This run uses the ASAP7 PDK with modified .lib files. The gates' delay, capacitance and power values were changed, so the results differ from those of the original ASAP7. The other PDK files (.lef, .gds, wire RC) are unchanged.

--- config.mk ---
export PLATFORM = asap7
export DESIGN_NAME = water_level_encoder
export DESIGN_NICKNAME = d
export VERILOG_FILES = /design/src/rtl/water_level_encoder.sv
export SDC_FILE = /design/constraint.sdc
export NUM_CORES = 1
export LEC_CHECK = 0
export ABC_CLOCK_PERIOD_IN_PS = 459
export BUFFER_PORTS_ARGS = -buffer_cell BUFx3_ASAP7_75t_R
export CAP_MARGIN = 20
export CELL_PAD_IN_SITES_DETAIL_PLACEMENT = 1
export CELL_PAD_IN_SITES_GLOBAL_PLACEMENT = 2
export CORE_AREA = 1 1 9.9 10.1
export CORNER = WC
export DETAILED_ROUTE_END_ITERATION = 16
export DIE_AREA = 0 0 10.9 11.1
export PLACE_DENSITY_LB_ADDON = 0.2
export SLEW_MARGIN = 20
export SYNTH_ARGS = -nofsm -noshare
export SYNTH_HDL_FRONTEND = slang
export SYNTH_SLANG_ARGS = --single-unit
export WC_NLDM_LIB_FILES = /design/modified/asap7sc7p5t_AO_RVT_SS_nldm_211120.lib /design/modified/asap7sc7p5t_INVBUF_RVT_SS_nldm_220122.lib /design/modified/asap7sc7p5t_OA_RVT_SS_nldm_211120.lib /design/modified/asap7sc7p5t_SIMPLE_RVT_SS_nldm_211120.lib /design/modified/asap7sc7p5t_SEQ_RVT_SS_nldm_220123.lib
--- constraint.sdc ---
# times in ps, capacitances in fF
create_clock -name clk -period 459 [get_ports clk]
set_input_delay 22.95 -clock clk [delete_from_list [all_inputs] [get_ports clk]]
set_output_delay 22.95 -clock clk [all_outputs]
set_load 10 [all_outputs]
--- src/rtl/water_level_encoder.sv ---
// water_level_encoder: synchronise, debounce and validate three float switches into a 2-bit level code
//   clk           system clock, rising edge
//   rst_n         asynchronous active-low reset
//   sensor_low    raw float switch at low mark, 1 = wet
//   sensor_mid    raw float switch at mid mark, 1 = wet
//   sensor_high   raw float switch at high mark, 1 = wet
//   data          committed level code: 00 critical, 01 low, 10 mid, 11 high
//   data_valid    1 once a valid pattern has been committed since reset
//   level_changed one-cycle pulse when data takes a new value (or on the first commit)
//   sensor_fault  1 while the last stable pattern is physically impossible
module water_level_encoder #(
  parameter int SYNC_STAGES     = 2,
  parameter int DEBOUNCE_CYCLES = 50000
) (
  input  logic       clk,
  input  logic       rst_n,
  input  logic       sensor_low,
  input  logic       sensor_mid,
  input  logic       sensor_high,
  output logic [1:0] data,
  output logic       data_valid,
  output logic       level_changed,
  output logic       sensor_fault
);
  localparam int CW = $clog2(DEBOUNCE_CYCLES + 1);
  localparam logic [CW-1:0] LAST = CW'(DEBOUNCE_CYCLES - 1);
  typedef enum logic {SETTLE, STABLE} state_t;
  state_t                      state_q;
  logic [SYNC_STAGES-1:0][2:0] sync_q;
  logic [SYNC_STAGES-1:0]      vld_q;
  logic                        loaded_q;
  logic [2:0]                  cand_q;
  logic [CW-1:0]               cnt_q;
  logic [1:0]                  data_q;
  logic                        valid_q;
  logic                        changed_q;
  logic                        fault_q;
  logic [2:0]                  p;
  logic                        p_ok;
  logic [1:0]                  p_code;
  logic                        new_p;
  assign p      = sync_q[SYNC_STAGES-1];
  assign p_ok   = p == 3'b000 || p == 3'b001 || p == 3'b011 || p == 3'b111;
  assign p_code = p[2] ? 2'd3 : p[1] ? 2'd2 : {1'b0, p[0]};
  // The first trusted pattern after reset is always treated as new, so the
  // debounce window starts only once the synchroniser has been refilled.
  assign new_p  = !loaded_q || p != cand_q;
  always_ff @(posedge clk or negedge rst_n) begin
    if (!rst_n) begin
      sync_q    <= '0;
      vld_q     <= '0;
      loaded_q  <= 1'b0;
      cand_q    <= '0;
      cnt_q     <= '0;
      state_q   <= SETTLE;
      data_q    <= '0;
      valid_q   <= 1'b0;
      changed_q <= 1'b0;
      fault_q   <= 1'b0;
    end else begin
      sync_q    <= {sync_q[SYNC_STAGES-2:0], sensor_high, sensor_mid, sensor_low};
      vld_q     <= {vld_q[SYNC_STAGES-2:0], 1'b1};
      changed_q <= 1'b0;
      if (vld_q[SYNC_STAGES-1]) begin
        if (new_p) begin
          cand_q   <= p;
          cnt_q    <= '0;
          state_q  <= SETTLE;
          loaded_q <= 1'b1;
        end else if (state_q == SETTLE) begin
          if (cnt_q == LAST) begin
            state_q <= STABLE;
            if (p_ok) begin
              data_q    <= p_code;
              valid_q   <= 1'b1;
              fault_q   <= 1'b0;
              changed_q <= !valid_q || p_code != data_q;
            end else begin
              fault_q <= 1'b1;
            end
          end else begin
            cnt_q <= cnt_q + CW'(1);
          end
        end
      end
    end
  end
  assign data          = data_q;
  assign data_valid    = valid_q;
  assign level_changed = changed_q;
  assign sensor_fault  = fault_q;
endmodule

--- asap7_excerpts/config.mk ---
# Excerpt of asap7/config.mk
# The design's config.mk overrides what is set with ?=.
export DONT_USE_CELLS          = *x1p*_ASAP7* *xp*_ASAP7*
export DONT_USE_CELLS          += SDF* ICG*
export IO_PLACER_H             ?= M4
export IO_PLACER_V             ?= M5
export MIN_ROUTING_LAYER       ?= M2
export MIN_CLK_ROUTING_LAYER   ?= M4
export MAX_ROUTING_LAYER       ?= M7
--- asap7_excerpts/tech.lef ---
# Excerpt of asap7/lef/asap7_tech_1x_201209.lef
LAYER M2
  TYPE ROUTING ;
  DIRECTION HORIZONTAL ;
  WIDTH 0.018 ;
  PITCH 0.045 0.036 ;
END M2
LAYER M3
  TYPE ROUTING ;
  DIRECTION VERTICAL ;
  PITCH 0.036 ;
  WIDTH 0.018 ;
END M3
LAYER M4
  TYPE ROUTING ;
  DIRECTION HORIZONTAL ;
  PITCH 0.048 ;
  WIDTH 0.024 ;
END M4
LAYER M5
  TYPE ROUTING ;
  DIRECTION VERTICAL ;
  PITCH 0.048 ;
  WIDTH 0.024 ;
END M5
LAYER M6
  TYPE ROUTING ;
  DIRECTION HORIZONTAL ;
  PITCH 0.064 ;
  WIDTH 0.032 ;
END M6
LAYER M7
  TYPE ROUTING ;
  DIRECTION VERTICAL ;
  PITCH 0.064 ;
  WIDTH 0.032 ;
  TYPE ROUTING ;
  DIRECTION VERTICAL ;
END M7
# Excerpt of asap7/lef/asap7sc7p5t_28_R_1x_220121a.lef
SITE asap7sc7p5t
  CLASS CORE ;
  SIZE 0.054 BY 0.270 ;
END asap7sc7p5t
--- asap7_excerpts/setRC.tcl ---
# Excerpt of asap7/setRC.tcl
# Resistance in kohm and capacitance in fF, per um of wire. Final timing uses extracted values instead.
set_layer_rc -layer M2 -resistance 4.62311E-02 -capacitance 1.84542E-01
set_layer_rc -layer M3 -resistance 3.63251E-02 -capacitance 1.53955E-01
set_layer_rc -layer M4 -resistance 2.03083E-02 -capacitance 1.89434E-01
set_layer_rc -layer M5 -resistance 1.93005E-02 -capacitance 1.71593E-01
set_layer_rc -layer M6 -resistance 1.18619E-02 -capacitance 1.76146E-01
set_layer_rc -layer M7 -resistance 1.25311E-02 -capacitance 1.47030E-01
set_wire_rc -signal -resistance 3.23151E-02 -capacitance 1.73323E-01
set_wire_rc -clock -resistance 5.13971E-02 -capacitance 1.44549E-01
--- asap7_excerpts/modified/cells.lib ---
/* modified .lib: these are not the original PDK's values */
/* Excerpt of the modified library that the flow read. Cells: for some kinds of gate, the type with
   the most total area after synthesis of the first run. Some cells of the worst setup path after
   layout of the first run are included. Delay tables are given for some arcs of that path, cut to
   the rows and columns near its slews and loads. The other tables are samples, cut to their first
   index points. Units and nominal conditions, the same in each file, are given once. Everything
   else is left out. */
/* /design/modified/asap7sc7p5t_AO_RVT_SS_nldm_211120.lib (modified) */
library (asap7sc7p5t_AO_RVT_SS_nldm_211120) {
  delay_model : table_lookup;
  capacitive_load_unit (1,ff);
  leakage_power_unit : "1pW";
  time_unit : "1ps";
  voltage_unit : "1V";
  input_threshold_pct_fall : 50;
  input_threshold_pct_rise : 50;
  nom_voltage : 0.63;
  output_threshold_pct_fall : 50;
  output_threshold_pct_rise : 50;
  slew_lower_threshold_pct_fall : 10;
  slew_lower_threshold_pct_rise : 10;
  slew_upper_threshold_pct_fall : 90;
  slew_upper_threshold_pct_rise : 90;
  lu_table_template (delay_template_7x7_x1) {
    variable_1 : input_net_transition;
    variable_2 : total_output_net_capacitance;
  }
  power_lut_template (power_template_7x7_x1) {
    variable_1 : input_transition_time;
    variable_2 : total_output_net_capacitance;
  }
  cell (AO21x1_ASAP7_75t_R) {
    area : 0.08748;
    leakage_power () {
      value : 1069.03;
    }
    pin (Y) {
      direction : output;
      function : "(A1 * A2) + (B)";
      max_capacitance : 46.08;
      timing () {
        related_pin : "A1";
        timing_sense : positive_unate;
        timing_type : combinational;
        cell_rise (delay_template_7x7_x1) {
          index_1 ("5, 10");
          index_2 ("0.72, 1.44");
          values ( \
            "30.4177, 36.8904", \
            "31.9743, 38.4508" \
          );
        }
      }
      internal_power () {
        related_pin : "B";
        when : "(!A1 * !A2)";
        rise_power (power_template_7x7_x1) {
          index_1 ("5, 10, 20");
          index_2 ("0.72, 1.44, 2.88");
          values ( \
            "0.0718336, 0.0741901, 0.075991", \
            "0.0697529, 0.0722005, 0.0741716", \
            "0.0659271, 0.0680928, 0.0705451" \
          );
        }
      }
    }
    pin (A1) {
      direction : input;
      capacitance : 0.401315;
    }
    pin (A2) {
      direction : input;
      capacitance : 0.412037;
    }
    pin (B) {
      direction : input;
      capacitance : 0.41273;
    }
  }
}
/* /design/modified/asap7sc7p5t_INVBUF_RVT_SS_nldm_220122.lib (modified) */
library (asap7sc7p5t_INVBUF_RVT_SS_nldm_211120) {
  lu_table_template (delay_template_7x7_x1) {
    variable_1 : input_net_transition;
    variable_2 : total_output_net_capacitance;
  }
  power_lut_template (power_template_7x7_x1) {
    variable_1 : input_transition_time;
    variable_2 : total_output_net_capacitance;
  }
  cell (BUFx2_ASAP7_75t_R) {
    area : 0.0729;
    leakage_power () {
      value : 2489.39;
    }
    pin (Y) {
      direction : output;
      function : "A";
      max_capacitance : 92.16;
      timing () {
        related_pin : "A";
        timing_sense : positive_unate;
        timing_type : combinational;
        cell_rise (delay_template_7x7_x1) {
          index_1 ("5, 10");
          index_2 ("1.44, 2.88, 5.76");
          values ( \
            "20.2579, 24.655, 32.6733", \
            "21.8325, 26.2492, 34.185" \
          );
        }
      }
      internal_power () {
        related_pin : "A";
        rise_power (power_template_7x7_x1) {
          index_1 ("5, 10, 20");
          index_2 ("1.44, 2.88");
          values ( \
            "0.0848991, 0.088766", \
            "0.0837254, 0.0874628", \
            "0.0811431, 0.0843101" \
          );
        }
      }
    }
    pin (A) {
      direction : input;
      capacitance : 0.47611;
    }
  }
  cell (INVx1_ASAP7_75t_R) {
    area : 0.04374;
    leakage_power () {
      value : 671.8;
    }
    pin (Y) {
      direction : output;
      function : "!A";
      max_capacitance : 46.08;
      timing () {
        related_pin : "A";
        timing_sense : negative_unate;
        timing_type : combinational;
        cell_rise (delay_template_7x7_x1) {
          index_1 ("5, 10");
          index_2 ("0.72, 1.44, 2.88");
          values ( \
            "8.54499, 12.576, 20.5357", \
            "10.0667, 14.1256, 22.0943" \
          );
        }
      }
    }
    pin (A) {
      direction : input;
      capacitance : 0.613492;
    }
  }
}
/* /design/modified/asap7sc7p5t_OA_RVT_SS_nldm_211120.lib (modified) */
library (asap7sc7p5t_OA_RVT_SS_nldm_211120) {
  lu_table_template (delay_template_7x7_x1) {
    variable_1 : input_net_transition;
    variable_2 : total_output_net_capacitance;
  }
  cell (OA211x2_ASAP7_75t_R) {
    area : 0.11664;
    leakage_power () {
      value : 1750.88;
    }
    pin (Y) {
      direction : output;
      function : "(A1 * B * C) + (A2 * B * C)";
      max_capacitance : 92.16;
      timing () {
        related_pin : "A2";
        timing_sense : positive_unate;
        timing_type : combinational;
        cell_fall (delay_template_7x7_x1) {
          index_1 ("20, 40");
          index_2 ("1.44, 2.88");
          values ( \
            "62.9434, 70.2648", \
            "69.8996, 77.2205" \
          );
        }
      }
    }
    pin (A1) {
      direction : input;
      capacitance : 0.37559;
    }
    pin (A2) {
      direction : input;
      capacitance : 0.399564;
    }
    pin (B) {
      direction : input;
      capacitance : 0.302902;
    }
    pin (C) {
      direction : input;
      capacitance : 0.311379;
    }
  }
}
/* /design/modified/asap7sc7p5t_SIMPLE_RVT_SS_nldm_211120.lib (modified) */
library (asap7sc7p5t_SIMPLE_RVT_SS_nldm_211120) {
  lu_table_template (delay_template_7x7_x1) {
    variable_1 : input_net_transition;
    variable_2 : total_output_net_capacitance;
  }
  cell (AND2x2_ASAP7_75t_R) {
    area : 0.08748;
    leakage_power () {
      value : 2168.12;
    }
    pin (Y) {
      direction : output;
      function : "(A * B)";
      max_capacitance : 92.16;
      timing () {
        related_pin : "A";
        timing_sense : positive_unate;
        timing_type : combinational;
        cell_rise (delay_template_7x7_x1) {
          index_1 ("5, 10, 20");
          index_2 ("1.44, 2.88");
          values ( \
            "26.6317, 31.9717", \
            "27.9737, 33.3111", \
            "30.4392, 35.7599" \
          );
        }
      }
    }
    pin (A) {
      direction : input;
      capacitance : 0.474346;
    }
    pin (B) {
      direction : input;
      capacitance : 0.519811;
    }
  }
  cell (NAND2x1_ASAP7_75t_R) {
    area : 0.08748;
    leakage_power () {
      value : 1234.08;
    }
    pin (Y) {
      direction : output;
      function : "(!A) + (!B)";
      max_capacitance : 46.08;
      timing () {
        related_pin : "A";
        timing_sense : negative_unate;
        timing_type : combinational;
        cell_rise (delay_template_7x7_x1) {
          index_1 ("5, 10, 20");
          index_2 ("0.72, 1.44");
          values ( \
            "15.5491, 20.4795", \
            "17.257, 22.2298", \
            "20.9319, 25.8744" \
          );
        }
      }
    }
    pin (A) {
      direction : input;
      capacitance : 0.758417;
    }
    pin (B) {
      direction : input;
      capacitance : 0.758044;
    }
  }
  cell (NOR2x1_ASAP7_75t_R) {
    area : 0.08748;
    leakage_power () {
      value : 1758.29;
    }
    pin (Y) {
      direction : output;
      function : "(!A * !B)";
      max_capacitance : 46.08;
      timing () {
        related_pin : "A";
        timing_sense : negative_unate;
        timing_type : combinational;
        cell_rise (delay_template_7x7_x1) {
          index_1 ("5, 10, 20");
          index_2 ("0.72, 1.44, 2.88");
          values ( \
            "14.7814, 19.7105, 29.4611", \
            "16.5114, 21.4771, 31.2678", \
            "19.5063, 24.5091, 34.3594" \
          );
        }
      }
    }
    pin (A) {
      direction : input;
      capacitance : 1.08124;
    }
    pin (B) {
      direction : input;
      capacitance : 1.099;
    }
  }
  cell (OR2x6_ASAP7_75t_R) {
    area : 0.17496;
    pin (Y) {
      direction : output;
      function : "(A) + (B)";
      max_capacitance : 184.32;
      timing () {
        related_pin : "B";
        timing_sense : positive_unate;
        timing_type : combinational;
        cell_fall (delay_template_7x7_x1) {
          index_1 ("20, 40, 80");
          index_2 ("2.88, 5.76");
          values ( \
            "48.2525, 53.1242", \
            "53.7762, 58.6366", \
            "63.5086, 68.5032" \
          );
        }
      }
    }
    pin (A) {
      direction : input;
      capacitance : 0.901898;
    }
    pin (B) {
      direction : input;
      capacitance : 0.888306;
    }
  }
  cell (OR3x1_ASAP7_75t_R) {
    area : 0.08748;
    leakage_power () {
      value : 913.322;
    }
    pin (Y) {
      direction : output;
      function : "(A) + (B) + (C)";
      max_capacitance : 46.08;
      timing () {
        related_pin : "A";
        timing_sense : positive_unate;
        timing_type : combinational;
        cell_fall (delay_template_7x7_x1) {
          index_1 ("20, 40");
          index_2 ("0.72, 1.44, 2.88");
          values ( \
            "48.4139, 54.6019, 64.7046", \
            "54.6228, 60.7724, 70.8811" \
          );
        }
      }
    }
    pin (A) {
      direction : input;
      capacitance : 0.52172;
    }
    pin (B) {
      direction : input;
      capacitance : 0.485358;
    }
    pin (C) {
      direction : input;
      capacitance : 0.485853;
    }
  }
  cell (OR3x2_ASAP7_75t_R) {
    area : 0.10206;
    pin (Y) {
      direction : output;
      function : "(A) + (B) + (C)";
      max_capacitance : 92.16;
      timing () {
        related_pin : "A";
        timing_sense : positive_unate;
        timing_type : combinational;
        cell_fall (delay_template_7x7_x1) {
          index_1 ("20, 40");
          index_2 ("1.44, 2.88, 5.76");
          values ( \
            "60.562, 67.7641, 79.1255", \
            "66.3541, 73.5437, 84.8954" \
          );
        }
      }
    }
    pin (A) {
      direction : input;
      capacitance : 0.522253;
    }
    pin (B) {
      direction : input;
      capacitance : 0.483322;
    }
    pin (C) {
      direction : input;
      capacitance : 0.511381;
    }
  }
  cell (OR4x1_ASAP7_75t_R) {
    area : 0.10206;
    pin (Y) {
      direction : output;
      function : "(A) + (B) + (C) + (D)";
      max_capacitance : 46.08;
      timing () {
        related_pin : "B";
        timing_sense : positive_unate;
        timing_type : combinational;
        cell_fall (delay_template_7x7_x1) {
          index_1 ("40, 80");
          index_2 ("1.44, 2.88");
          values ( \
            "74.5454, 85.8717", \
            "83.4583, 94.904" \
          );
        }
      }
    }
    pin (A) {
      direction : input;
      capacitance : 0.526289;
    }
    pin (B) {
      direction : input;
      capacitance : 0.484386;
    }
    pin (C) {
      direction : input;
      capacitance : 0.48056;
    }
    pin (D) {
      direction : input;
      capacitance : 0.498699;
    }
  }
  cell (TIEHIx1_ASAP7_75t_R) {
    area : 0.04374;
    leakage_power () {
      value : 0.981812;
    }
    pin (H) {
      direction : output;
      function : "1";
    }
  }
  cell (XNOR2x2_ASAP7_75t_R) {
    area : 0.16038;
    leakage_power () {
      value : 2984.76;
    }
    pin (Y) {
      direction : output;
      function : "(A * B) + (!A * !B)";
      max_capacitance : 92.16;
      timing () {
        related_pin : "A";
        timing_sense : positive_unate;
        timing_type : combinational;
        when : "B";
        cell_rise (delay_template_7x7_x1) {
          index_1 ("5, 10");
          index_2 ("1.44, 2.88, 5.76");
          values ( \
            "33.8372, 40.0819, 50.8716", \
            "35.2415, 41.4883, 52.2791" \
          );
        }
      }
    }
    pin (A) {
      direction : input;
      capacitance : 0.956322;
    }
    pin (B) {
      direction : input;
      capacitance : 0.910318;
    }
  }
}
/* /design/modified/asap7sc7p5t_SEQ_RVT_SS_nldm_220123.lib (modified) */
library (asap7sc7p5t_SEQ_RVT_SS_nldm_220123) {
  lu_table_template (delay_template_7x7) {
    variable_1 : input_net_transition;
    variable_2 : total_output_net_capacitance;
  }
  power_lut_template (passive_power_template_7x1) {
    variable_1 : input_transition_time;
  }
  cell (DFFASRHQNx1_ASAP7_75t_R) {
    area : 0.37908;
    leakage_power () {
      value : 2602.85;
    }
    pin (QN) {
      direction : output;
      function : "IQN";
      max_capacitance : 46.08;
      timing () {
        related_pin : "CLK";
        timing_sense : non_unate;
        timing_type : rising_edge;
        cell_fall (delay_template_7x7) {
          index_1 ("20, 40, 80");
          index_2 ("1.44, 2.88");
          values ( \
            "115.228, 132.414", \
            "123.582, 140.78", \
            "136.955, 154.154" \
          );
        }
      }
    }
    pin (CLK) {
      direction : input;
      capacitance : 0.512099;
      internal_power () {
        when : "(!D * !RESETN * !SETN * !QN)";
        rise_power (passive_power_template_7x1) {
          index_1 ("5, 10, 20");
          values ( \
            "0.148588, 0.147487, 0.145744" \
          );
        }
      }
    }
    pin (D) {
      direction : input;
      capacitance : 0.622817;
    }
    pin (RESETN) {
      direction : input;
      capacitance : 0.830749;
    }
    pin (SETN) {
      direction : input;
      capacitance : 1.21116;
    }
    ff (IQN,IQNN) {
      clear : "!SETN";
      clocked_on : "CLK";
      next_state : "!D";
      preset : "!RESETN";
    }
  }
}
The following results are with the modified .lib, not the original.
# --- Word-level counts from Yosys, hierarchy flattened ---
# Index checks and enable logic that the tools add are counted.
# Widths: inputs -> output; s select.
totals:
  regBits: 34
  in_bits: 5
  output_inout_bits: 5
  word_cells: 48
classes:
  n_addsub: 1
  eq_ne: 8
  mux: 14
  bitwise_logic: 2
  n_reduce_logical: 12
ops:
  columns: ["op", "count"]
  rows:
  - ["$mux 16", 3]
  - ["$add 16x1->16 const B", 1]
  - ["$eq 16x16->1 const B", 1]
  - ["$mux 1", 9]
  - ["$logic_or 1x1->1", 5]
  - ["$reduce_and 5->1", 1]
  - ["$mux 2", 2]
  - ["$reduce_and 4->1", 1]
  - ["$eq 3x1->1 const B", 1]
  - ["$eq 3x2->1 const B", 1]
  - ["$eq 3x3->1 const B", 1]
  - ["$logic_not 3->1", 1]
  - ["$ne 3x3->1", 1]
  - ["$reduce_and 3->1", 1]
  - ["$logic_not 1->1", 2]
  - ["$ne 2x1->1 const B", 1]
  - ["$ne 2x2->1", 1]
  - ["$ne 2x2->1 const B", 1]
  - ["$not 1->1", 2]
  - ["$reduce_and 2->1", 1]

# --- Longest topological paths before layout ---
# Gate-level depths: netlist of the first run.
depth:
  word_depth: 9
  ltp_mapped: 8
  mapped_depth_nobuf: 5

# --- Worst setup path after synthesis of the first run ---
# OpenSTA, ideal clock, no wires.
synth_timing:
  kind: "reg2reg"
  start: "register cnt_q[0]"
  end: "register cnt_q[6]"
  setup_time_ps: 39.8
  arrival_time_ps: 459.7
  t_required_ps: 419.2
  slack_ps: -40.5
  stages_incl_launch_ff: 8
  n_path_buf: 2
  period_less_slack_ps: 499.5
  path_cell_list: "DFFASRHQNx1 -> NOR2x1 -> AND5x1 -> AO21x1 -> AO21x1 -> BUFx2 -> AO21x1 -> BUFx2"
synth_via:
  elab_chain_cells: 4
  elab_cells_between_ends: 7
  cone_classes: "add/sub (1); eq/ne (2); mux (3); reduce/logical (1)"
synth_lines:
  columns: ["element", "line_no", "rtl"]
  rows:
  - ["start: declaration", "33", "logic [CW-1:0] cnt_q;"]
  - ["start signal: assignment", "82", "cnt_q <= cnt_q + CW'(1);"]
  - ["$add 16x1->16", "82", null]
  - ["$mux 16", "71", "if (cnt_q == LAST) begin"]
  - ["$mux 16", "70", "end else if (state_q == SETTLE) begin"]
  - ["$mux 16", "65", "if (new_p) begin"]
# Parallel ways exist; a longest one is shown, timed or not. The select of a mux whose other input is x is not followed.
# A chain may end at the register's enable or synchronous reset.

# --- Worst setup path after layout of the first run ---
layout_timing:
  start: "register cnt_q[0]"
  end: "register cnt_q[15]"
# Same word-level chain as after synthesis.

# --- Use of the excerpt's cells after synthesis of the first run ---
synth_cells_by_type:
  columns: ["cell", "count", "total_area_um2"]
  rows:
  - ["DFFASRHQNx1", 34, 12.889]
  - ["BUFx2", 22, 1.604]
  - ["AO21x1", 18, 1.575]
  - ["INVx1", 32, 1.400]
  - ["AND2x2", 14, 1.225]
  - ["OA211x2", 8, 0.933]
  - ["OR3x1", 8, 0.700]
  - ["XNOR2x2", 4, 0.642]
  - ["NAND2x1", 7, 0.612]
  - ["NOR2x1", 7, 0.612]
  - ["OR4x1", 6, 0.612]
  - ["OR2x6", 1, 0.175]
  - ["OR3x2", 1, 0.102]
  - ["TIEHIx1", 1, 0.044]
  - ["other types (15)", 45, 5.336]
  - ["all cells", 208, 28.460]

# --- Worst setup path after layout of the first run, arc by arc ---
# With extracted wires. A load is pins plus wire; the timer also models wire resistance, so a delay can differ from the table's value at that load.
layout_path_start:
  kind: "reg2reg"
  launch_clk_at_ps: 66.1
layout_path_arcs:
  columns: ["cell", "pins", "edges", "wire_delay_in_ps", "input_slew_ps", "fanout", "load_cap_fF", "cell_delay_ps", "out_arrival_ps"]
  rows:
  - ["DFFASRHQNx1", "CLK -> QN", "rise -> fall", 0.0, 51.4, 3, 2.36, 138.3, 204.4]
  - ["OR4x1", "B -> Y", "fall -> fall", 0.1, 66.9, 2, 1.58, 81.6, 286.2]
  - ["OR2x6", "B -> Y", "fall -> fall", 0.2, 36.3, 7, 4.72, 55.6, 342.0]
  - ["OR3x2", "A -> Y", "fall -> fall", 0.6, 24.4, 4, 2.37, 66.4, 409.1]
  - ["OA211x2", "A2 -> Y", "fall -> fall", 0.1, 31.5, 1, 0.55, 62.4, 471.6]
  - ["OR3x1", "A -> Y", "fall -> fall", 0.0, 23.7, 1, 0.68, 49.2, 520.9]
layout_path_end:
  arrival_time_ps: 521.0
  t_required_ps: 523.5
  slack_ps: 2.6

The following results are with the modified .lib, not the original.
==> results of run 1 <==
cell usage in the layout, fill, tap and decap left out, drive strengths merged, types with 7 or more instances in the layout:
cell and count:
AO21 18, NAND2 7, TIEHI 35, BUF 61
INV 34, AND2 14, OA211 8, NOR2 7
AOI21 7, OR3 9, DFFASRHQN 34, OA21 7
through the flow:
| stage | TNS [ps] | utilization [%] | total power, mW |
|---|---|---|---|
| after CTS | 0 | 45.2 | 0.0934 |
| after floorplan | -188 | - | 0.0449 |
| after detailed placement | 0 | 42.5 | 0.0490 |
| after global routing | -29.4 | 45.4 | 0.0971 |
| after global placement | 0 | 42.5 | 0.0490 |
| final | 0 | 45.4 | 0.0928 |
routing by layer:
| metal | GRT usage (%) | vias up | share of wire, % |
|---|---|---|---|
| M1 | - | 806 | - |
| M2 | 13.3 | 1173 | 41 |
| M3 | 12.9 | 63 | 53 |
| M4 | 1.61 | 10 | 4.5 |
| M5 | 1.32 | 0 | 1.3 |
| M6 | 0 | 0 | 0 |
| M7 | 0 | - | 0 |
critical path: cells and delay by family (launching register included):
| kind | cells | cell delay (ps) |
|---|---|---|
| AOI/OAI and AO/OA | 1 | 62 |
| DFF | 1 | 138 |
| and+or+nand+nor | 4 | 253 |
sequential cells by signal (all words and copies together), names as in the netlist:
name           count
data               2
loaded_q           1
state_q            1
cnt_q             16
level_changed      1
cand_q             3
sync_q             3
sensor_fault       1
vld_q              2
data_valid         1
p                  3
synthesized netlist by cell type (all sizes together):
cell,number
DFFASRHQN,34
INV,32
BUF,22
AO21,18
AND2,14
OR3,9
OA211,8
AOI21,7
NAND2,7
NOR2,7
OA21,7
OR4,6
AND3,5
AND5,5
XNOR2,5
AND4,4
AO221,2
AO32,2
AOI211,2
NOR3,2
OAI21,2
OAI22,2
OR2,2
OR5,2
TIEHI,1
XOR2,1
layout make-up:
type | instances | share of cell area (%)
Tie cell | 35 | 4.27
Clock buffer | 6 | 1.91
Sequential cell | 34 | 36.0
Inverter | 32 | 3.91
Multi-Input combinational cell | 119 | 35.0
Clock inverter | 2 | 0.488
Timing Repair Buffer | 55 | 13.0
Tap cell | 66 | 5.37
logic make-up (layout without fill, tap and decap cells):
group	count (synthesis)	in the layout	synth area share, %
AO/OA/AOI/OAI	50	50	19.1
XOR/XNOR	6	6	3.43
buffers and inverters	54	95	10.6
flip-flops	34	34	45.3
other	1	35	0.154
AND/OR/NAND/NOR	63	63	21.5
final timing paths:
kind / slack [ps] / to / cells past startpoint / startpoint
setup reg to reg: 3 / cnt_q[15] / 5 / cnt_q[0]
max in group asynchronous: 391 / cand_q[0] / 3 / rst_n
hold / removal: 7 / cnt_q[4] / 3 / rst_n
hold reg to reg: 73 / p[0] / 1 / sync_q[0]
min in group clk: 20 / sync_q[1] / 5 / sensor_mid
setup / recovery: 3 / cnt_q[15] / 5 / cnt_q[0]
power by group through the flow:
stage	clock network [mW]	logic, mW	registers [mW]
global route	0.0461	0.0178	0.0333
detailed placement	0	0.0148	0.0342
global placement	0	0.0148	0.0342
finish	0.0430	0.0165	0.0332
CTS	0.0441	0.0162	0.0332
floorplan	0	0.0106	0.0343
repair_timing:
| action | CTS | global route |
|---|---|---|
| pin swaps | 3 | 1 |
| resized for setup | 0 | 1 |
| endpoints found under the setup margin | 2 | 11 |
| hold endpoints to repair | 37 | 0 |
| setup buffers | 3 | 1 |
| hold buffers | 14 | 0 |
==> impl_metrics.tcl, run 1 <==
set metrics [dict create \
    routed-via-count 2052 \
    wl_m2_um 226 \
    worstMarginPinSlew_ps 223 \
    drive_gt1_share_pct 36.0 \
    drv_slew 0 \
    synthCells 208 \
    clock_latency_ps 67 \
    clock_sinks 34 \
    crit_chain "OR4x1 -> OR2x6 -> OR3x2 -> OA211x2 -> OR3x1" \
    power_density_nw_per_um2 2590 \
    drtIter0Drc 25 \
    fp.dieArea_um2 121 \
    drt-total-wl_um 552 \
    hpwl_um 386 \
    cp.arrival_ps 521 \
    numCtsBuffers 5 \
    synth_top_area_share_pct 45.3 \
    cts_root_buffer "BUFx2" \
    antenna_left 0 \
    ys_warn_count 1 \
    firstDrtPassIters 2 \
    setup_violations 0 \
    fin_crit_sh_pct 99.4 \
    post_drt_wl_per_cell_um 1.58 \
    internal-power_uw 52.1 \
    clk_pin_slew_ps 51 \
    grt_max_degree 35 \
    fillCellCount 541 \
    synth_top_cell_by_area "DFFASRHQNx1" \
    seq_power_share_pct 35.8 \
    synth-seq-cells 34 \
    clock_path_buffers 2 \
    grt_pass1_wl_um 940 \
    path_max_fanout 7 \
    stdcell_area_um2 35.8 \
    relSlewSlack_pct 30.4 \
    power_frac_comb_pct 17.8 \
    end_kind "flop" \
    ys_seq_area_share_pct 45.3 \
    syn2layout_area_growth_pct 25.9 \
    grt-ovfl-total 0 \
    layoutNonFillerInstCount 349 \
    htreeDepth 2 \
    rows 33 \
    placed_area_um2 33.5 \
    finalClockSkew_ps 6.71 \
    drc_errors 0 \
    initial_core_util_pct 36.1 \
    cts_tree "built" \
    vias_per_cell 5.88 \
    pin_count 10 \
    netlist_area_um2 28.5 \
    antenna_cells 0 \
    slowest_stage "DFFASRHQNx1" \
    startpoint_type "flop" \
    die_x_um 10.9 \
    place_ws_ps 2.05 \
    peakVddDrop_mv 0.926 \
    finalHoldViolCount 0 \
    coreArea_um2 78.9 \
    multiInputGateArea_um2 12.6 \
    p_leak_nw 381 \
    pwr-share-clk_pct 46.4 \
    final-seq-area_um2 12.9 \
    io_buffers 9 \
    grt_pass1_vias 2000 \
    wl_m4_um 25 \
    routabilityCongestion 0.530 \
    hp-class "input port to asynchronous set/reset pin" \
    fmax_mhz 2190 \
    wl_m3_um 293 \
    synth_area_per_cell_um2 0.137 \
    slowest_delay_ps 138 \
    synth.distinct_cells 29 \
    die_h_um 11.1 \
    rsz0062_at_grt "yes" \
    p_sw_uw 40.3 \
    setup_ws_ps 2.56 \
    crit_type "flop to flop" \
    status "complete, no violations" \
    final_nets 287 \
    required_ps 524 \
    place_inst 323 \
    grt.total_usage_pct 6.04 \
    cap_violations 0 \
    switching_share_pct 43.4 \
    hold_ws_ps 7.35 \
    synthTopCellsByArea "DFFASRHQNx1 45%, BUFx2 5.6%, AO21x1 5.5%" \
    finalCriticalPeriod_ps 456 \
]
(Power assumes the default switching activity.)
==> inputs of run 2 (changes only) <==
--- a/config.mk
+++ b/config.mk
@@ -15,6 +15,7 @@
 export DETAILED_ROUTE_END_ITERATION = 16
 export DIE_AREA = 0 0 10.9 11.1
 export PLACE_DENSITY_LB_ADDON = 0.2
+export SETUP_SLACK_MARGIN = 50.0
 export SLEW_MARGIN = 20
 export SYNTH_ARGS = -nofsm -noshare
 export SYNTH_HDL_FRONTEND = slang
The following results are with the modified .lib, not the original.
==> impl_metrics.tcl, run 2 (synthesis results as in run 1) <==
set metrics [dict create \
    status "complete, no violations" \
    setup_ws_ps 12.0 \
    fmax_mhz 2240 \
    fillCellCount 548 \
    pin_count 10 \
    drc_errors 0 \
    final_nets 306 \
    slowest_delay_ps 133 \
    routed-via-count 2083 \
    cp.buffers_inverters 0 \
    slowest_stage "DFFASRHQNx1" \
    clock_sinks 34 \
    crit_chain "OR4x1 -> OR2x6 -> OR3x2 -> OA211x2 -> OR3x1" \
    ff2ff_path_depth 5 \
    cts_root_buffer "BUFx2" \
    finalCriticalPeriod_ps 447 \
    clk_pin_slew_ps 53 \
    die_x_um 10.9 \
    startpoint_type "flop" \
    firstDrtPassIters 4 \
    drive_gt1_share_pct 43.4 \
    worstMarginPinSlew_ps 215 \
    required_ps 525 \
    final_common_cell "BUFx3" \
    place_ws_ps 3.18 \
    relSlewSlack_pct 32.8 \
    crit_type "flop to flop" \
    top_register "cnt_q" \
    placed_area_um2 33.8 \
    post_drt_wl_per_cell_um 1.60 \
    routabilityCongestion 0.529 \
    drtIter0Drc 30 \
    fin_crit_sh_pct 97.4 \
    multiInputGateArea_um2 13.5 \
    setup_violations 0 \
    grt_pass1_wl_um 986 \
    clock_path_buffers 2 \
    antenna_cells 0 \
    finalHoldViolCount 0 \
    hold_ws_ps 7.19 \
    stdcell_area_um2 38.9 \
    syn2layout_area_growth_pct 36.8 \
    cp.arrival_ps 513 \
    grt_max_degree 35 \
    drt-total-wl_um 589 \
    rsz0062_at_grt "yes" \
    total_power_uw 103 \
    wl_m4_um 28 \
    fin_util_pct 49.4 \
    crit_family "simple AND/OR/NAND/NOR gates" \
    rows 33 \
    fp.dieArea_um2 121 \
    wl_m2_um 241 \
    most-common-layout-cells "55 x BUFx3, 35 x TIEHIx1, 34 x DFFASRHQNx1" \
    r2r_slack_ps 12 \
    largest_reg_flops 16 \
    power_density_nw_per_um2 2640 \
    die_h_um 11.1 \
    drv_slew 0 \
    initial_core_util_pct 36.1 \
    hp-class "input port to asynchronous set/reset pin" \
    grt-ovfl-total 0 \
    vias_per_cell 5.66 \
    p_leak_nw 476 \
    peakVddDrop_mv 0.843 \
    clock_latency_ps 68 \
    antenna_left 0 \
    coreArea_um2 78.9 \
    hpwl_um 390 \
    r2r_end "cnt_q[15]" \
    numCtsBuffers 5 \
    finalClockSkew_ps 6.82 \
    grt_pass1_vias 2150 \
    r2r_start "cnt_q[0]" \
    final-seq-area_um2 12.9 \
    end_kind "flop" \
    grt.total_usage_pct 6.34 \
    cap_violations 0 \
    path_max_fanout 7 \
    top_layer "M5" \
    htreeDepth 2 \
    cts_tree "built" \
    io_buffers 9 \
    wl_m3_um 306 \
]
## run 2: cell count changes in the layout (fill, tap and decap cells not counted), moves of 4 or more
| cell | delta |
|---|---|
| AND5x2 | +4 |
| AND5x1 | -4 |
| BUFx3 | +15 |
| BUFx6f | +4 |
## run 2: worst reg2reg max path: stages (launching register included)
cell and delay (ps):
DFFASRHQNx1 133, OR4x1 79, OR2x6 56, OR3x2 67, OA211x2 61, OR3x1 49
## run 2: repair_timing
item,in CTS,in global routing
gates resized for setup,11,3
setup buffers,16,4
cloned,0,1
hold endpoints to repair,37,0
pin swaps,16,12
setup endpoints to repair,20,21
hold buffers,14,0
## run 2: report_power, final
group          switching (mW)  internal, mW
Combinational          0.0116       0.00726
Sequential            0.00109        0.0320
Clock                  0.0294        0.0208
Total                  0.0421        0.0601
## run 2: routing by layer
layer	vias up	track usage, %
M7	-	0
M6	0	0
M5	0	1.95
M4	12	1.28
M3	66	13.6
M2	1161	13.8
M1	844	-
## run 2: cell type report
type                    count  share of cell area, %
multi-input cells         119                   34.7
inverters                  32                   3.63
tie cells                  35                   3.93
well taps                  66                   4.94
clock buffers               7                   2.58
repair buffers             74                   16.8
clock inverters             1                  0.262
flip-flops and latches     34                   33.1
## run 2: how the worst max path moves through the flow
stage	startpoint	end	slack, ps	depth (start not counted)
after detailed placement	cnt_q[0]	cnt_q[15]	3	5
after CTS	cnt_q[0]	cnt_q[15]	10	5
final	cnt_q[0]	cnt_q[15]	12	5
after floorplan	cnt_q[0]	cnt_q[13]	-24	6
after global placement	cnt_q[0]	cnt_q[15]	7	5
after global routing	cnt_q[0]	cnt_q[15]	-1	5
## run 2: stage by stage
step | setup TNS [ps] | cells
final | 0 | 368
after global routing | -1.33 | 368
after CTS | 0 | 363
after detailed placement | 0 | 325
after global placement | 0 | 325
after floorplan | -189 | 242
==> inputs of run 3 (changes only) <==
--- a/config.mk
+++ b/config.mk
@@ -5,15 +5,16 @@
 export SDC_FILE = /design/constraint.sdc
 export NUM_CORES = 1
 export LEC_CHECK = 0
+export ABC_AREA = 1
 export ABC_CLOCK_PERIOD_IN_PS = 459
 export BUFFER_PORTS_ARGS = -buffer_cell BUFx3_ASAP7_75t_R
 export CAP_MARGIN = 20
 export CELL_PAD_IN_SITES_DETAIL_PLACEMENT = 1
 export CELL_PAD_IN_SITES_GLOBAL_PLACEMENT = 2
-export CORE_AREA = 1 1 9.9 10.1
+export CORE_AREA = 1 1 9.8 10
 export CORNER = WC
 export DETAILED_ROUTE_END_ITERATION = 16
-export DIE_AREA = 0 0 10.9 11.1
+export DIE_AREA = 0 0 10.8 11
 export PLACE_DENSITY_LB_ADDON = 0.2
 export SETUP_SLACK_MARGIN = 50.0
 export SLEW_MARGIN = 20
The following results are with the modified .lib, not the original.
==> impl_metrics.tcl, run 3 <==
set metrics [dict create \
    status "complete, no violations" \
    routabilityCongestion 0.525 \
    place_inst 319 \
    synth-seq-cells 34 \
    final_nets 306 \
    fp.dieArea_um2 119 \
    cp.arrival_ps 449 \
    syn2layout_area_growth_pct 38.3 \
    end_kind "flop" \
    crit_type "flop to flop" \
    grt_pass1_vias 1930 \
    fmax_mhz 2430 \
    fin_crit_sh_pct 89.7 \
    clock_path_buffers 2 \
    numCtsBuffers 5 \
    synthTopCellsByArea "DFFASRHQNx1 45%, NAND2x1 9.8%, INVx1 5.2%" \
    synthTopCellsByCount "34 x DFFASRHQNx1, 34 x INVx1, 32 x NAND2x1" \
    power_density_nw_per_um2 2930 \
    clk_pin_slew_ps 54 \
    hold_ws_ps 6.22 \
    yosys_most_used_dff "DFFASRHQNx1" \
    post_drt_wl_per_cell_um 1.43 \
    path_max_fanout 4 \
    required_ps 496 \
    clock_latency_ps 68 \
    htreeDepth 2 \
    hp-class "input port to asynchronous set/reset pin" \
    io_buffers 9 \
    grt.total_usage_pct 5.88 \
    drc_errors 0 \
    cap_violations 0 \
    most-common-layout-cells "48 x BUFx3, 35 x TIEHIx1, 34 x DFFASRHQNx1" \
    drive_gt1_share_pct 37.7 \
    top_register "cnt_q" \
    synth.distinct_cells 29 \
    placed_area_um2 34.0 \
    rsz0062_at_grt "yes" \
    setup_ws_ps 47.1 \
    ys_seq_area_share_pct 45.3 \
    die_h_um 11 \
    synth_fa_ha_area_share_pct 0 \
    antenna_cells 0 \
    finalCriticalPeriod_ps 412 \
    netlist_area_um2 28.4 \
    cts_root_buffer "BUFx2" \
    relSlewSlack_pct 29.6 \
    synth_top_area_share_pct 45.3 \
    final_common_cell "BUFx3" \
    largest_reg_flops 16 \
    antenna_left 0 \
    clock_sinks 34 \
    synthCells 197 \
    initial_core_util_pct 36.5 \
    grt-ovfl-total 0 \
    die_x_um 10.8 \
    worstMarginPinSlew_ps 225 \
    synth_top_cell_by_area "DFFASRHQNx1" \
    ys_warn_count 1 \
    synth_async_sr_flop_share_pct 100 \
    pin_count 10 \
    place_ws_ps 31.3 \
    routed-via-count 1919 \
    finalHoldViolCount 0 \
    rows 33 \
    layoutNonFillerInstCount 368 \
    stdcell_area_um2 39.3 \
    startpoint "p[2]" \
    drt-total-wl_um 525 \
    drv_slew 0 \
    cts_tree "built" \
    peakVddDrop_mv 0.774 \
    synthSimpleGateAreaFrac_pct 29.1 \
    setup-tns-final_ps 0 \
    vias_per_cell 5.21 \
    coreArea_um2 77.9 \
    setup_violations 0 \
    firstDrtPassIters 2 \
    synth-xor-area-share_pct 5.18 \
    drtIter0Drc 33 \
    r2r_start "p[2]" \
    startpoint_type "flop" \
    hpwl_um 361 \
    synth_comb_area_leader "simple AND/OR/NAND/NOR gates" \
    synth_area_per_cell_um2 0.144 \
    synth-compound-area-share_pct 13.4 \
    p_leak_nw 465 \
    grt_pass1_wl_um 874 \
    finalClockSkew_ps 8.19 \
    grt_max_degree 35 \
]
==> run 3: cell count changes after synthesis, moves of 6 or more <==
cell,previous run,this run
BUFx2,22,1
AND2x2,14,6
OR4x1,6,0
NOR2x1,7,15
NAND2x1,7,32
AO21x1,18,7
OAI21x1,2,9
OR3x1,8,1
OA211x2,8,0
==> run 3: final cells by class <==
type / instances / area [um^2]
Clock buffer: 7 / 1.01
Tie cell: 35 / 1.53
Timing Repair inverter: 1 / 0.0729
Inverter: 36 / 1.68
Multi-Input combinational cell: 123 / 14.5
Sequential cell: 34 / 12.9
Tap cell: 66 / 1.92
Fill cell: 565 / 38.6
Clock inverter: 1 / 0.102
Timing Repair Buffer: 65 / 5.66
==> run 3: logic make-up (layout without fill, tap and decap cells) <==
kind of cell	after synthesis	after routing
AO/OA/AOI/OAI	33	33
XOR/XNOR	9	9
buffers and inverters	39	110
flip-flops	34	34
other	1	35
AND/OR/NAND/NOR	81	81
==> run 3: repair_timing <==
action,CTS,global route
setup endpoints to repair,18,19
cloned,1,0
hold endpoints to repair,37,0
hold buffers,14,0
resized for setup,10,4
pin swaps,13,14
setup buffers,18,8
==> run 3: final timing paths <==
check	end	cells after the start	slack, ps
setup / recovery	cnt_q[14]	9	47
hold / removal	data_valid	3	6
setup reg to reg	cnt_q[14]	9	47
hold reg to reg	p[2]	1	78
max in group asynchronous	cnt_q[4]	3	390
min in group clk	sync_q[1]	5	18
==> run 3: where the power goes <==
group	total, mW	internal (mW)	switching (mW)
logic	0.0305	0.0104	0.0197
clock network	0.0498	0.0208	0.0290
registers	0.0350	0.0331	0.00190
==> run 3: metrics by stage <==
stage	power, mW	util (%)
final	0.115	50.5
after global routing	0.121	50.5
after CTS	0.115	49.3
after detailed placement	0.0610	43.6
after global placement	0.0608	43.6
after floorplan	0.0564	-
==> run 3: critical path, cell delays in order (launching register included) <==
cell	delay, ps
DFFASRHQNx1	141
INVx1	29
NAND2x1	19
AND3x4	42
NAND2x2	23
NAND2x2	20
NAND2x2	31
BUFx3	30
AOI21x1	24
NOR2x2	20
==> run 3: metal layers <==
| metal | up-vias | track usage (%) | routed length, um |
|---|---|---|---|
| M7 | - | 0 | 0 |
| M2 | 1091 | 12.8 | 219 |
| M3 | 34 | 12.4 | 274 |
| M6 | 0 | 0 | 0 |
| M5 | 0 | 1.50 | 11 |
| M4 | 14 | 2.00 | 19 |
| M1 | 780 | - | - |
